File: config.mk
export PLATFORM = ihp-sg13g2
export DESIGN_NAME = branch_unit_ras
export DESIGN_NICKNAME = d
export VERILOG_FILES = /design/src/rtl/branch_unit_ras.sv
export SDC_FILE = /design/constraint.sdc
export NUM_CORES = 1
export LEC_CHECK = 0
export BUFFER_PORTS_ARGS = -buffer_cell sg13g2_buf_2
export CORE_MARGIN = 24
export CORE_UTILIZATION = 52
export CTS_BUF_LIST = sg13g2_buf_2
export DETAILED_ROUTE_END_ITERATION = 8
export PLACE_DENSITY = 0.72
export SLEW_MARGIN = 10
export SYNTH_ARGS = -nofsm -noshare
export SYNTH_HDL_FRONTEND = slang
export SYNTH_SLANG_ARGS = --single-unit
File: constraint.sdc
create_clock -name clk -period 3.3 [get_ports clk]
set_clock_uncertainty 0.15 [all_clocks]
set_input_delay 0.495 -clock clk [delete_from_list [all_inputs] [get_ports clk]]
set_output_delay 0.495 -clock clk [all_outputs]
set_load 0.05 [all_outputs]
File: src/rtl/branch_unit_ras.sv
// Fetch-stage PC generator: condition evaluation, branch target selection,
// wrong-path flush counter and a circular return-address stack.
module branch_unit_ras #(
    parameter int              XLEN         = 32,
    parameter logic [XLEN-1:0] RESET_PC     = '0,
    parameter int              PC_STEP      = 4,
    parameter int              PC_OFFSET    = 8,
    parameter int              FLUSH_CYCLES = 1,
    parameter int              RAS_DEPTH    = 4
) (
    input  logic            clk,
    input  logic            rst,
    input  logic            stall,
    input  logic            br_valid,
    input  logic [1:0]      br_kind,
    input  logic [3:0]      cond,
    input  logic [3:0]      nzcv,
    input  logic [XLEN-1:0] imm,
    input  logic [XLEN-1:0] target_reg,
    output logic [XLEN-1:0] pc,
    output logic [XLEN-1:0] pc_next,
    output logic            flush,
    output logic            taken,
    output logic            ras_overflow,
    output logic            ras_underflow
);

    localparam int PW = $clog2(RAS_DEPTH);
    localparam int CW = PW + 1;
    localparam int FW = $clog2(FLUSH_CYCLES + 1);
    localparam logic [CW-1:0]   DEPTH_C = CW'(RAS_DEPTH);
    localparam logic [FW-1:0]   FLUSH_C = FW'(FLUSH_CYCLES);
    localparam logic [XLEN-1:0] STEP_C  = XLEN'(PC_STEP);
    localparam logic [XLEN-1:0] OFF_C   = XLEN'(PC_OFFSET);

    localparam logic [1:0] K_REL = 2'b00;
    localparam logic [1:0] K_ABS = 2'b01;
    localparam logic [1:0] K_CALL = 2'b10;
    localparam logic [1:0] K_RET = 2'b11;

    function automatic logic cond_pass(input logic [3:0] c, input logic [3:0] f);
        logic n, z, cy, v;
        {n, z, cy, v} = f;
        case (c)
            4'h0:    cond_pass = z;
            4'h1:    cond_pass = !z;
            4'h2:    cond_pass = cy;
            4'h3:    cond_pass = !cy;
            4'h4:    cond_pass = n;
            4'h5:    cond_pass = !n;
            4'h6:    cond_pass = v;
            4'h7:    cond_pass = !v;
            4'h8:    cond_pass = cy & !z;
            4'h9:    cond_pass = !cy | z;
            4'hA:    cond_pass = (n == v);
            4'hB:    cond_pass = (n != v);
            4'hC:    cond_pass = !z & (n == v);
            4'hD:    cond_pass = z | (n != v);
            4'hE:    cond_pass = 1'b1;
            default: cond_pass = 1'b0;
        endcase
    endfunction

    logic [XLEN-1:0] r_pc;
    logic [FW-1:0]   r_fcnt;
    logic            r_flush;
    logic            r_taken;
    logic            r_ovf;
    logic            r_unf;
    logic [XLEN-1:0] r_ras [RAS_DEPTH];
    logic [PW-1:0]   r_sp;
    logic [CW-1:0]   r_cnt;

    logic            w_accept;
    logic            w_ras_empty;
    logic            w_ras_full;
    logic            w_push;
    logic            w_pop;
    logic            w_unf;
    logic [PW-1:0]   w_top_idx;
    logic [XLEN-1:0] w_target;
    logic [XLEN-1:0] w_pc_next;
    logic [XLEN-1:0] w_ret_addr;
    logic [FW-1:0]   w_fcnt_next;

    // Wrong-path slots (counter != 0) cannot resolve a branch.
    assign w_accept    = br_valid & !stall & (r_fcnt == '0) & cond_pass(cond, nzcv);
    assign w_ras_empty = (r_cnt == '0);
    assign w_ras_full  = (r_cnt == DEPTH_C);
    assign w_push      = w_accept & (br_kind == K_CALL);
    assign w_pop       = w_accept & (br_kind == K_RET) & !w_ras_empty;
    assign w_unf       = w_accept & (br_kind == K_RET) & w_ras_empty;
    assign w_top_idx   = r_sp - PW'(1);
    assign w_ret_addr  = r_pc - OFF_C + STEP_C;

    always_comb begin
        w_target = r_pc + imm - OFF_C;
        case (br_kind)
            K_REL, K_CALL: w_target = r_pc + imm - OFF_C;
            K_ABS:         w_target = target_reg;
            default:       w_target = w_ras_empty ? target_reg : r_ras[w_top_idx];
        endcase
    end

    always_comb begin
        if (stall)         w_pc_next = r_pc;
        else if (w_accept) w_pc_next = w_target;
        else               w_pc_next = r_pc + STEP_C;
    end

    always_comb begin
        if (stall)               w_fcnt_next = r_fcnt;
        else if (w_accept)       w_fcnt_next = FLUSH_C;
        else if (r_fcnt != '0)   w_fcnt_next = r_fcnt - FW'(1);
        else                     w_fcnt_next = r_fcnt;
    end

    always_ff @(posedge clk) begin
        if (rst) begin
            r_pc    <= RESET_PC;
            r_fcnt  <= '0;
            r_flush <= 1'b0;
            r_taken <= 1'b0;
            r_ovf   <= 1'b0;
            r_unf   <= 1'b0;
            r_sp    <= '0;
            r_cnt   <= '0;
        end else begin
            r_pc    <= w_pc_next;
            r_fcnt  <= w_fcnt_next;
            r_flush <= (w_fcnt_next != '0);
            r_taken <= w_accept;
            r_ovf   <= w_push & w_ras_full;
            r_unf   <= w_unf;
            if (w_push) begin
                r_sp <= r_sp + PW'(1);
                if (!w_ras_full) r_cnt <= r_cnt + CW'(1);
            end else if (w_pop) begin
                r_sp  <= w_top_idx;
                r_cnt <= r_cnt - CW'(1);
            end
        end
    end

    // Stack storage is data only; validity is tracked by r_cnt. A push into a
    // full stack lands on the oldest entry because r_sp has wrapped onto it.
    always_ff @(posedge clk) begin
        if (w_push) r_ras[r_sp] <= w_ret_addr;
    end

    assign pc            = r_pc;
    assign pc_next       = w_pc_next;
    assign flush         = r_flush;
    assign taken         = r_taken;
    assign ras_overflow  = r_ovf;
    assign ras_underflow = r_unf;

endmodule

# Word level (Yosys, flattened, before mapping)
# Memory sizes are Yosys's and may differ from the RTL's.
# Index checks and enable logic that the tools add are counted.
[word_totals] ff_bits=41 mem_bits_rw=128 in_bits=78 output_inout_bits=68 elab_cells=78 memories=1
[op_classes] addsub=10 eq_ne=21 muxes=14 n_bitwise=13 n_reduce_logical=12
[mem_list] name="r_ras" depth=4 width=32 read_ports=1 rd_clocked_by_memory_dff=0 write_ports=1 line="70" rtl="logic [XLEN-1:0] r_ras [RAS_DEPTH];"
[ops] cell="two-way mux 32 bit" count=3
[ops] cell="adder 32 x 3 -> 32 bit (second input constant)" count=2
[ops] cell="case mux 32 bit (2 select lines)" count=1
[ops] cell="subtractor 32 x 4 -> 32 bit (second input constant)" count=2
[ops] cell="adder 32 bit" count=1
[ops] cell="equality test 4 bit (second input constant)" count=7
[ops] cell="equality test 4 x 3 -> 1 bit (second input constant)" count=4
[ops] cell="case mux 1 bit (15 select lines)" count=1
[ops] cell="AND 1 bit" count=10
[ops] cell="two-way mux 3 bit" count=3
[ops] cell="equality test 4 x 2 -> 1 bit (second input constant)" count=2
[ops] cell="logical NOT 1 bit" count=6
[ops] cell="equality test 2 bit (second input constant)" count=2
[ops] cell="equality test 4 x 1 -> 1 bit (second input constant)" count=1
[ops] cell="logical NOT 4 bit" count=1
[ops] cell="two-way mux 1 bit" count=4
[ops] cell="two-way mux 2 bit" count=2
[ops] cell="adder 3 x 1 -> 3 bit (second input constant)" count=1
[ops] cell="equality test 3 bit (second input constant)" count=1
[ops] cell="logical NOT 3 bit" count=1
[ops] cell="subtractor 3 x 1 -> 3 bit (second input constant)" count=1
[ops] cell="adder 2 x 1 -> 2 bit (second input constant)" count=1
[ops] cell="equality test 2 x 1 -> 1 bit (second input constant)" count=1
[ops] cell="logical NOT 2 bit" count=1
[ops] cell="other kinds (10)" count=11

# Logic depth before layout (Yosys ltp)
# Gate-level depths: netlist of run 1.
[depth] depth_word=8 depth_mapped=16 mapped_depth_nobuf=13

# Worst setup path after synthesis of run 1
# Ideal clock, no wire load.
[synth_timing] path_kind="input -> output" startpoint="in imm[7]" endpoint="out pc_next[29]" arrival_time_ps=2764 t_required_ps=2655 path_slack_ps=-109 cell_stages=14 n_path_buf=2 path_cell_list="buf_8 -> xor2_1 -> mux2_2 -> a221oi_1 -> a221oi_1 -> buf_4 -> nor4_2 -> a221oi_1 -> or3_2 -> o21ai_1 -> a21oi_1 -> a22oi_1 -> a21o_1 -> nand4_1"
[synth_between] elab_chain_len=5
[synth_rtl] item="from (decl)" line="18" rtl="input logic [XLEN-1:0] imm,"
[synth_rtl] item="adder 32 bit" line="99" rtl="K_REL, K_CALL: w_target = r_pc + imm - OFF_C;"
[synth_rtl] item="subtractor 32 x 4 -> 32 bit" line="99"
[synth_rtl] item="case mux 32 bit (2 select lines)" line="98" rtl="case (br_kind)"
[synth_rtl] item="two-way mux 32 bit" line="107" rtl="else if (w_accept) w_pc_next = w_target;"
[synth_rtl] item="two-way mux 32 bit" line="106" rtl="if (stall) w_pc_next = r_pc;"
[synth_rtl] item="to (decl)" line="21" rtl="output logic [XLEN-1:0] pc_next,"
# Every way passes these cells.

# Worst setup path after layout of run 1
[layout_timing] startpoint="reg r_pc[7], in the netlist pc[7]" endpoint="out pc_next[30]"
[layout_between] elab_chain_len=5 word_cells_on_any_way=6 cone_classes="add/sub: 3; mux: 3"
[layout_rtl] item="from (decl)" line="64" rtl="logic [XLEN-1:0] r_pc;"
[layout_rtl] item="from (signal assigned)" line="129" rtl="r_pc <= w_pc_next;"
[layout_rtl] item="adder 32 bit" line="99"
[layout_rtl] item="subtractor 32 x 4 -> 32 bit" line="99"
[layout_rtl] item="case mux 32 bit (2 select lines)" line="98"
[layout_rtl] item="two-way mux 32 bit (*)" line="107"
[layout_rtl] item="two-way mux 32 bit (*)" line="106"
# Mark *: on every way between the ends. The rest lies on a longest branch, timed or not.

==> flow_metrics.py, run 1 <==
metrics = {
    "placement": {
        "place.gp.congestion": 0.5386,
        "hpwl_microns": 42000,
        "place_worst_setup_slack_ps": -102.7,
        "dpl_cell_area_sq_um": 24940,
        "port_buffers": 145,
    },
    "timing": {
        "rsz0062_at_grt": "yes",
        "final-hold-violation-count": 0,
        "tightest_slew_ps": 391.1,
        "fmax_mhz": 285.0,
        "fin_ws_ps": -208.7,
        "final_max_slew_viol_count": 0,
        "finalSetupViolCount": 10,
        "tns_ps": -1185,
        "drv_fanout": 1,
        "layout_min_cycle_time_ps": 3509,
        "period_share": 1.063,
        "relSlewSlack": 0.8440,
    },
    "setup_path": {
        "endpoint_kind": "primary output",
        "critical_path_arrival_ps": 2860,
        "path_max_fanout": 3,
        "crit_type": "register to primary output",
        "cp_data_required_time_ps": 2650,
        "critPathLaunchType": "register",
    },
    "clock_tree": {
        "cts_buffers": 49,
        "cts_max_path_buffers": 3,
        "cts-root-buf": "buf_2",
        "worstSkewPairLatency_ps": 450,
        "h-tree-depth": 5,
        "path_clk_slew_ps": 90,
        "clkSinkCount": 169,
        "cts_tree": "done",
    },
    "routing": {
        "vias": 12040,
        "wl_microns": 52660,
        "drt_pass1_iterations": 5,
        "drcViolationCount": 0,
        "routedWlPerCell_microns": 26.29,
        "ant_nets": 0,
        "dr.first_iter.drc_count": 781,
        "routed_via_density": 6.012,
    },
    "floorplan": {
        "initial_utilization": 0.5363,
        "num_rows": 53,
        "die_h_microns": 254.5,
        "io_pins": 146,
        "core_area_sq_um": 41350,
        "die_w_microns": 254.5,
        "fp.dieArea_sq_um": 64780,
        "n_tap_cell": 0,
    },
    "run": {
        "max-cap-violations": 0,
    },
    "logic_synthesis": {
        "muxShareOfSynthArea": 0.08959,
        "synthSimpleGateAreaFrac": 0.2208,
        "synth_compound_area_frac": 0.1685,
        "seq_area_frac_synth": 0.3733,
        "avgSynthCellArea_sq_um": 14.66,
        "syn_inst": 1513,
        "ys_types": 41,
        "ys_seq_elements": 169,
        "synth-xor-area-share": 0.08051,
        "ys.flop_type": "dfrbpq_1",
        "synth_comb_area_leader": "simple AND/OR/NAND/NOR gates",
        "yosysWarnings": 1,
        "netlist_area_sq_um": 22180,
    },
    "final_layout": {
        "synthToLayoutAreaGrowth_pct": 18.87,
        "final_area_sq_um": 26360,
        "nets": 2074,
        "finalCoreUtilization": 0.6375,
        "drive_gt1_frac": 0.1573,
        "num_antenna_cells": 0,
        "fill_cells": 2225,
    },
    "global_route": {
        "grt_overflow": 0,
        "grt_most_used_layer": "Metal2",
        "grt_util_metal4": 0.002464,
        "grtUsagemetal2": 0.2523,
        "grt_max_degree": 17,
        "metal3_usage": 0.1704,
        "grt_pass1_vias": 11880,
        "antenna_found_initial": 1,
        "grt_pass1_wl_microns": 79780,
        "grt_usage": 0.1042,
    },
    "pwr": {
        "cellLeakagePower_nw": 1052,
        "power_density_nw_per_um2": 197.6,
        "ir_drop_v": 0.003790,
        "finalPower_w": 0.005210,
    },
    "worst_hold_path": {
        "hold_class": "input pin to register",
    },
    "status": {
        "outcome": "finished, violations left",
        "violations": "fanout limit, setup timing",
    },
}
layer usage:
metal | part of all wire | wire length [microns]
Metal3 | 0.45 | 23780
Metal4 | 0.044 | 2322
Metal2 | 0.50 | 26540
Metal5 | 0.00032 | 17
Yosys cell counts (all sizes together) (4+ instances only):
library cell  count  area [sq um]
nor2            177          1299
o21ai           177          1606
dfrbpq          169          8279
a21oi           162          1475
nand2           146          1070
buf             142          1295
xnor2            89          1292
nor3             45         415.5
nor2b            41         372.0
mux2             40         729.4
nand3            39         353.8
xor2             34         493.5
mux4             33          1257
inv              32         174.2
and2             29         263.1
nand2b           29         263.1
a22oi            28         303.8
or2              26         241.3
a21o             14         177.8
nor4             14         206.8
a221oi           12         174.2
nand4            12         130.6
or3               8         105.2
and3              4         50.80
nand3b            4         50.80
or4               4         59.88
cells in the final DEF (no fill, tap or decap), types with 5 or more instances in the layout:
cell type  synthesis  layout
a221oi_1          12      12
nand2_2            3       5
mux2_1            38      38
or3_1              6       6
a21oi_1          161     149
nor4_1             9       6
nand2_1          143     141
nand3_1           39      39
tiehi              1     169
dfrbpq_2           0       9
nand2b_1          29      28
and2_1            29      28
nor3_2             1       6
buf_1            106     205
nor4_2             5       8
buf_8             10      14
or2_1             23      23
nand4_1           12      12
o21ai_1          177     177
mux4_1            33      33
buf_4             10      11
xnor2_1           89      89
a21o_1            14      14
nor2_1           173     166
nor3_1            44      39
buf_2             16     226
nor2_2             4      11
a22oi_1           28      28
nor2b_1           41      39
dfrbpq_1         169     160
a21oi_2            1      13
xor2_1            34      34
inv_1             32      41
cells by family after synthesis:
kind of cell,after synthesis
flops,169
other cells,1
compound gates,393
buf+inv,175
simple gates,579
mux,73
xor+xnor,123
metrics by stage:
stage	cells	hold slack, ps
6_report	2003	98.76
5_1_grt	2003	33.61
3_5_place_dp	1884	126.1
3_3_place_gp	1884	122.4
4_1_cts	1969	72.31
2_1_floorplan	1681	112.2
path summary, 6_finish.rpt:
path / from / end / slack (ps) / cells after the start
max reg2reg: pc[8] / pc[29] / -140 / 29
min reg2reg: r_ras[2][8] / r_ras[2][8] / 140 / 2
max: pc[7] / pc_next[30] / -210 / 16
min: rst / pc[1] / 100 / 2
flip-flops by register name (all words and copies together) (netlist names):
signal,count
ras_underflow,1
taken,1
r_sp,2
ras_overflow,1
flush,1
pc,32
r_ras,128
r_cnt,3
cell type report:
| cell class | instances | area (sq um) | share of cell area |
|---|---|---|---|
| Multi-Input combinational cell | 1168 | 12590 | 0.4775 |
| Sequential cell | 169 | 8295 | 0.3147 |
| Clock inverter | 9 | 48.99 | 0.001858 |
| Tie cell | 169 | 1227 | 0.04653 |
| Clock buffer | 49 | 444.5 | 0.01686 |
| Inverter | 32 | 174.2 | 0.006607 |
| Timing Repair Buffer | 407 | 3583 | 0.1359 |
report_power, final:
group | switching, W | internal [W]
clock network | 0.000534 | 0.000303
logic | 0.000778 | 0.000498
registers | 0.0000846 | 0.00301
total | 0.00140 | 0.00381
worst max-delay path, cell delays in order, from the launching register on:
cell and delay (ps):
dfrbpq_2 240, xor2_1 140, mux2_2 220, a221oi_1 170, a221oi_1 100, buf_2 110, nor4_2 110, a221oi_1 60
buf_2 110, or3_2 170, o21ai_1 100, buf_2 120, a221oi_1 90, or4_1 270, mux2_1 150, or3_1 160
buf_8 100
repair_timing:
action,in CTS,in global routing
setup endpoints to repair,14,22
hold buffers,0,0
gates cloned,0,0
resized for setup,30,66
pin swaps,23,47
setup buffers,27,46
(Power assumes the default switching activity.)
==> run 2, diff against run 1 <==
- CORE_UTILIZATION: 52 -> 60
- PLACE_DENSITY: 0.72 -> 0.81
==> run 2 against run 1 <==
The flow still finishes with violations (fanout limit, setup timing). First-iteration DRC count increased by 20%. Wire length decreased by 1.1%. Clock power decreased by 3.1%. Sequential share of layout area increased by 0.16 points. Count of clock-buffer cells in the layout unchanged. Cell count decreased by 1.3%. Power decreased by 0.66%. Worst hold slack improved by 46 ps. Non-clock buffer count decreased by 26. Critical path type unchanged. Largest power group unchanged.
==> flow_metrics.py, run 2 (synthesized netlist as in run 1, its figures left out) <==
metrics = {
    "timing": {
        "fmax_mhz": 288.2,
        "final_max_slew_viol_count": 0,
        "fin_ws_ps": -169.3,
        "tightest_slew_ps": 412.3,
        "rsz0062_at_grt": "yes",
        "final-hold-violation-count": 0,
        "drv_fanout": 1,
        "layout_min_cycle_time_ps": 3469,
        "finalSetupViolCount": 5,
        "period_share": 1.051,
        "tns_ps": -540.3,
        "relSlewSlack": 0.8356,
    },
    "clock_tree": {
        "cts-root-buf": "buf_2",
        "clkSinkCount": 169,
        "h-tree-depth": 5,
        "path_clk_slew_ps": 80,
        "cts_max_path_buffers": 3,
        "worstSkewPairLatency_ps": 470,
        "cts_tree": "done",
        "cts_buffers": 49,
    },
    "final_layout": {
        "synthToLayoutAreaGrowth_pct": 18.30,
        "top_register": "r_ras",
        "fin_cells": 1977,
        "drive_gt1_frac": 0.1573,
        "num_antenna_cells": 0,
        "largest_reg_flops": 128,
        "layout_common_cells": "217 x buf_2, 184 x buf_1, 177 x o21ai_1",
        "layout_commonest_cell": "buf_2",
        "nets": 2048,
    },
    "floorplan": {
        "fp.dieArea_sq_um": 57720,
        "die_h_microns": 240.3,
        "io_pins": 146,
        "die_w_microns": 240.3,
        "num_rows": 50,
        "core_area_sq_um": 36290,
        "initial_utilization": 0.6111,
        "n_tap_cell": 0,
    },
    "routing": {
        "dr_wl_metal4_microns": 3743,
        "routedWlPerCell_microns": 26.34,
        "wl_metal3_microns": 21880,
        "drt_pass1_iterations": 5,
        "metal2Wirelength_microns": 26390,
        "drcViolationCount": 0,
        "ant_nets": 0,
        "vias": 12090,
        "wl_microns": 52070,
        "routed_via_density": 6.113,
        "dr.first_iter.drc_count": 939,
    },
    "setup_path": {
        "critPathLaunchType": "register",
        "critical_path_arrival_ps": 2820,
        "endpoint_kind": "primary output",
        "cp_data_required_time_ps": 2650,
        "path_max_fanout": 5,
        "crit_type": "register to primary output",
    },
    "global_route": {
        "antenna_found_initial": 0,
        "grt_usage": 0.1156,
        "grt_max_degree": 17,
        "grt_pass1_wl_microns": 79360,
        "grt_overflow": 0,
        "grt_pass1_vias": 11800,
    },
    "pwr": {
        "cellLeakagePower_nw": 769.3,
        "power_density_nw_per_um2": 197.3,
        "ir_drop_v": 0.006756,
    },
    "placement": {
        "place.gp.congestion": 0.5378,
        "port_buffers": 145,
        "hpwl_microns": 41410,
        "dp.cells": 1870,
    },
    "status": {
        "outcome": "finished, violations left",
        "violations": "fanout limit, setup timing",
    },
    "worst_hold_path": {
        "hold_class": "register to register",
    },
    "run": {
        "max-cap-violations": 0,
    },
}
## run 2: changes by cell type in the layout (fill, tap and decap cells not counted), moves of 2 or more
cell and delta:
nor2_1 -2, buf_4 -2, nor2_2 +2, buf_2 -9, buf_8 +5, buf_1 -21
## run 2: repair_timing
action,in CTS,in global routing
setup buffers,15,33
hold buffers,0,1
gates cloned,0,0
gates resized for setup,28,68
endpoints found under the setup margin,13,21
pin swaps,29,47
endpoints found under the hold margin,0,1
## run 2: worst paths after layout
kind / from / to / slack (ps) / cells after the start
setup / recovery: pc[8] / pc_next[31] / -170 / 16
hold / removal: r_ras[2][4] / r_ras[2][4] / 140 / 2
setup reg to reg: pc[9] / r_ras[0][31] / 440 / 16
hold reg to reg: r_ras[2][4] / r_ras[2][4] / 140 / 2
## run 2: routing by layer
metal / share of wire / track usage
Metal2: 0.51 / 0.2930
Metal3: 0.42 / 0.1758
Metal4: 0.072 / 0.006377
Metal5: 0.0012 / 0
## run 2: power breakdown
group | internal (W) | switching [W]
combinational | 0.000487 | 0.000774
sequential | 0.00301 | 0.0000872
clock | 0.000302 | 0.000509
## run 2: stage by stage
step	utilization	hold WS, ps	setup slack [ps]	area (sq um)	power, W
floorplan	-	112.2	-84.03	23400	0.003968
global placement	0.6853	120.9	-33.66	24870	0.004260
detailed placement	0.6853	127.2	-63.63	24870	0.004301
CTS	0.7056	17.94	-119.6	25600	0.005094
global route	0.7230	141.8	-412.0	26240	0.005390
finish	0.7230	144.5	-169.3	26240	0.005175
## run 2: critical path, cell delays in order, from the launching register on
cell      delay (ps)
dfrbpq_2         230
buf_2            110
or3_1            150
nand4_1          150
a221oi_1         220
and2_1           140
a221oi_1          70
buf_2            120
o21ai_1          120
buf_2            130
a21oi_2           60
or4_1            210
a221oi_1         240
or3_1            140
a21o_1           120
nand2_2           70
buf_8            100
## run 2: layout make-up
type,instances,area [sq um]
multi-input combinational,1168,12590
fill,1746,10050
sequential,169,8297
timing repair buffer,381,3455
tie,169,1227
clock buffer,49,444.5
inverter,32,174.2
clock inverter,9,48.99
==> run 3, diff against run 2 <==
--- a/constraint.sdc
+++ b/constraint.sdc
@@ -3,3 +3,3 @@
 set_input_delay 0.495 -clock clk [delete_from_list [all_inputs] [get_ports clk]]
 set_output_delay 0.495 -clock clk [all_outputs]
-set_load 0.05 [all_outputs]
+set_load 0.005 [all_outputs]
==> run 3 against run 2 <==
Power is 2.2% lower. Global-route usage is 0.065 points higher. Largest power group unchanged. Via count is 1.7% higher. Cell count is 0.25% higher. The flow still finishes with violations (fanout limit, setup timing). Die area stayed put. Largest cell class unchanged.
==> flow_metrics.py, run 3 (synthesized netlist as in run 1, its figures left out) <==
metrics = {
    "pwr": {
        "intPower_w": 0.003778,
        "ir_drop_v": 0.002832,
        "power_density_nw_per_um2": 194.3,
        "p_clk_frac": 0.165,
        "switching_share": 0.2531,
        "pwr-share-comb": 0.223,
        "seq_power_share": 0.613,
        "cellLeakagePower_nw": 767.4,
        "switchingPower_w": 0.001280,
    },
    "status": {
        "outcome": "finished, violations left",
        "violations": "fanout limit, setup timing",
    },
    "placement": {
        "port_buffers": 145,
        "dpl_cell_area_sq_um": 24650,
        "place.gp.congestion": 0.5343,
        "place_worst_setup_slack_ps": -54.09,
        "hpwl_microns": 41390,
    },
    "routing": {
        "dr_wl_metal4_microns": 3788,
        "drt_pass1_iterations": 5,
        "dr.first_iter.drc_count": 971,
        "metal2Wirelength_microns": 26040,
        "routed_via_density": 6.204,
        "routedWlPerCell_microns": 26.45,
        "wl_microns": 52420,
        "drcViolationCount": 0,
        "wl_metal3_microns": 22510,
        "ant_nets": 0,
        "vias": 12300,
    },
    "timing": {
        "rsz0062_at_grt": "yes",
        "drv_fanout": 1,
        "fin_ws_ps": -82.24,
        "relSlewSlack": 0.8322,
        "final-hold-violation-count": 0,
        "layout_min_cycle_time_ps": 3382,
        "tightest_slew_ps": 420.7,
        "finalSetupViolCount": 6,
        "tns_ps": -271.7,
        "period_share": 1.025,
        "final_max_slew_viol_count": 0,
        "fmax_mhz": 295.7,
    },
    "final_layout": {
        "synthToLayoutAreaGrowth_pct": 17.40,
        "nets": 2053,
        "final_area_sq_um": 26040,
        "top_register": "r_ras",
        "layout_commonest_cell": "buf_2",
        "layout_common_cells": "224 x buf_2, 196 x buf_1, 177 x o21ai_1",
        "num_antenna_cells": 0,
        "largest_reg_flops": 128,
        "drive_gt1_frac": 0.1514,
    },
    "floorplan": {
        "num_rows": 50,
        "n_tap_cell": 0,
        "initial_utilization": 0.6111,
        "die_w_microns": 240.3,
        "fp.dieArea_sq_um": 57720,
        "core_area_sq_um": 36290,
        "die_h_microns": 240.3,
        "io_pins": 146,
    },
    "setup_path": {
        "critical_path_arrival_ps": 2740,
        "critPathLaunchType": "register",
        "path_max_fanout": 4,
        "reg2regPathDepth": 30,
        "crit_type": "register to primary output",
        "endpoint_kind": "primary output",
        "cp_data_required_time_ps": 2650,
    },
    "global_route": {
        "grt_usage": 0.1162,
        "antenna_found_initial": 0,
        "grt_pass1_wl_microns": 79590,
        "grt_max_degree": 17,
        "grt_pass1_vias": 11870,
        "grt_overflow": 0,
    },
    "clock_tree": {
        "h-tree-depth": 5,
        "cts_max_path_buffers": 3,
        "cts_buffers": 49,
        "cts-root-buf": "buf_2",
        "worstSkewPairLatency_ps": 460,
        "clkSinkCount": 169,
        "path_clk_slew_ps": 90,
        "cts_tree": "done",
    },
    "run": {
        "max-cap-violations": 0,
    },
    "worst_hold_path": {
        "holdPathStages": 2,
        "hold_class": "register to register",
    },
}
run 3: cell count changes in the layout (fill, tap and decap cells not counted), sizes merged:
cell	change
buf	+5
run 3: what timing repair did:
item | CTS | global route
setup endpoints to repair | 15 | 21
pin swaps | 34 | 48
endpoints found under the hold margin | 0 | 2
setup buffers | 46 | 31
gates resized for setup | 30 | 38
hold buffers | 0 | 1
run 3: final cells by class:
class                   count  area [sq um]
flip-flops and latches    169          8297
multi-input cells        1168         12570
repair buffers            386          3275
tie cells                 169          1227
fillers                  1780         10250
inverters                  32         174.2
clock buffers              49         444.5
clock inverters             9         48.99
run 3: critical path, cell delays in order, from the launching register on:
cell and delay [ps]:
dfrbpq_2 220, buf_2 90, or4_1 260, buf_8 110, buf_1 70, nor2_1 80, a21oi_1 60, or3_2 190
a221oi_1 140, buf_2 120, or3_2 90, o21ai_1 60, buf_2 100, a221oi_1 150, or4_1 160, mux2_1 170
or3_1 140, buf_2 90
run 3: path summary, 6_finish.rpt:
check | to | from | slack (ps)
max | pc_next[30] | pc[8] | -80
max reg2reg | pc[23] | pc[8] | 20
min | r_ras[3][14] | r_ras[3][14] | 140
min reg2reg | r_ras[3][14] | r_ras[3][14] | 140
run 3: metrics by stage:
step | hold slack, ps | utilization | cells | power (W)
after floorplan | 112.2 | - | 1681 | 0.003863
after CTS | 35.61 | 0.7060 | 1953 | 0.004998
after global routing | 135.4 | 0.7175 | 1982 | 0.005267
after global placement | 121.1 | 0.6794 | 1849 | 0.004146
after detailed placement | 125.3 | 0.6794 | 1849 | 0.004180
final | 143.1 | 0.7175 | 1982 | 0.005059
run 3: power by group through the flow:
stage / combinational, W / clock (W) / sequential [W]
after global routing: 0.00124 / 0.000920 / 0.00311
final: 0.00113 / 0.000833 / 0.00310
after detailed placement: 0.00103 / 0 / 0.00315
after floorplan: 0.000749 / 0 / 0.00311
after global placement: 0.00100 / 0 / 0.00315
after CTS: 0.00107 / 0.000831 / 0.00310
run 3: per-layer routing:
layer / track usage / part of all wire / up-vias
Metal5: 0 / 0.0015 / -
Metal1: - / - / 6109
Metal2: 0.2927 / 0.50 / 5590
Metal3: 0.1802 / 0.43 / 586
Metal4: 0.004051 / 0.072 / 12
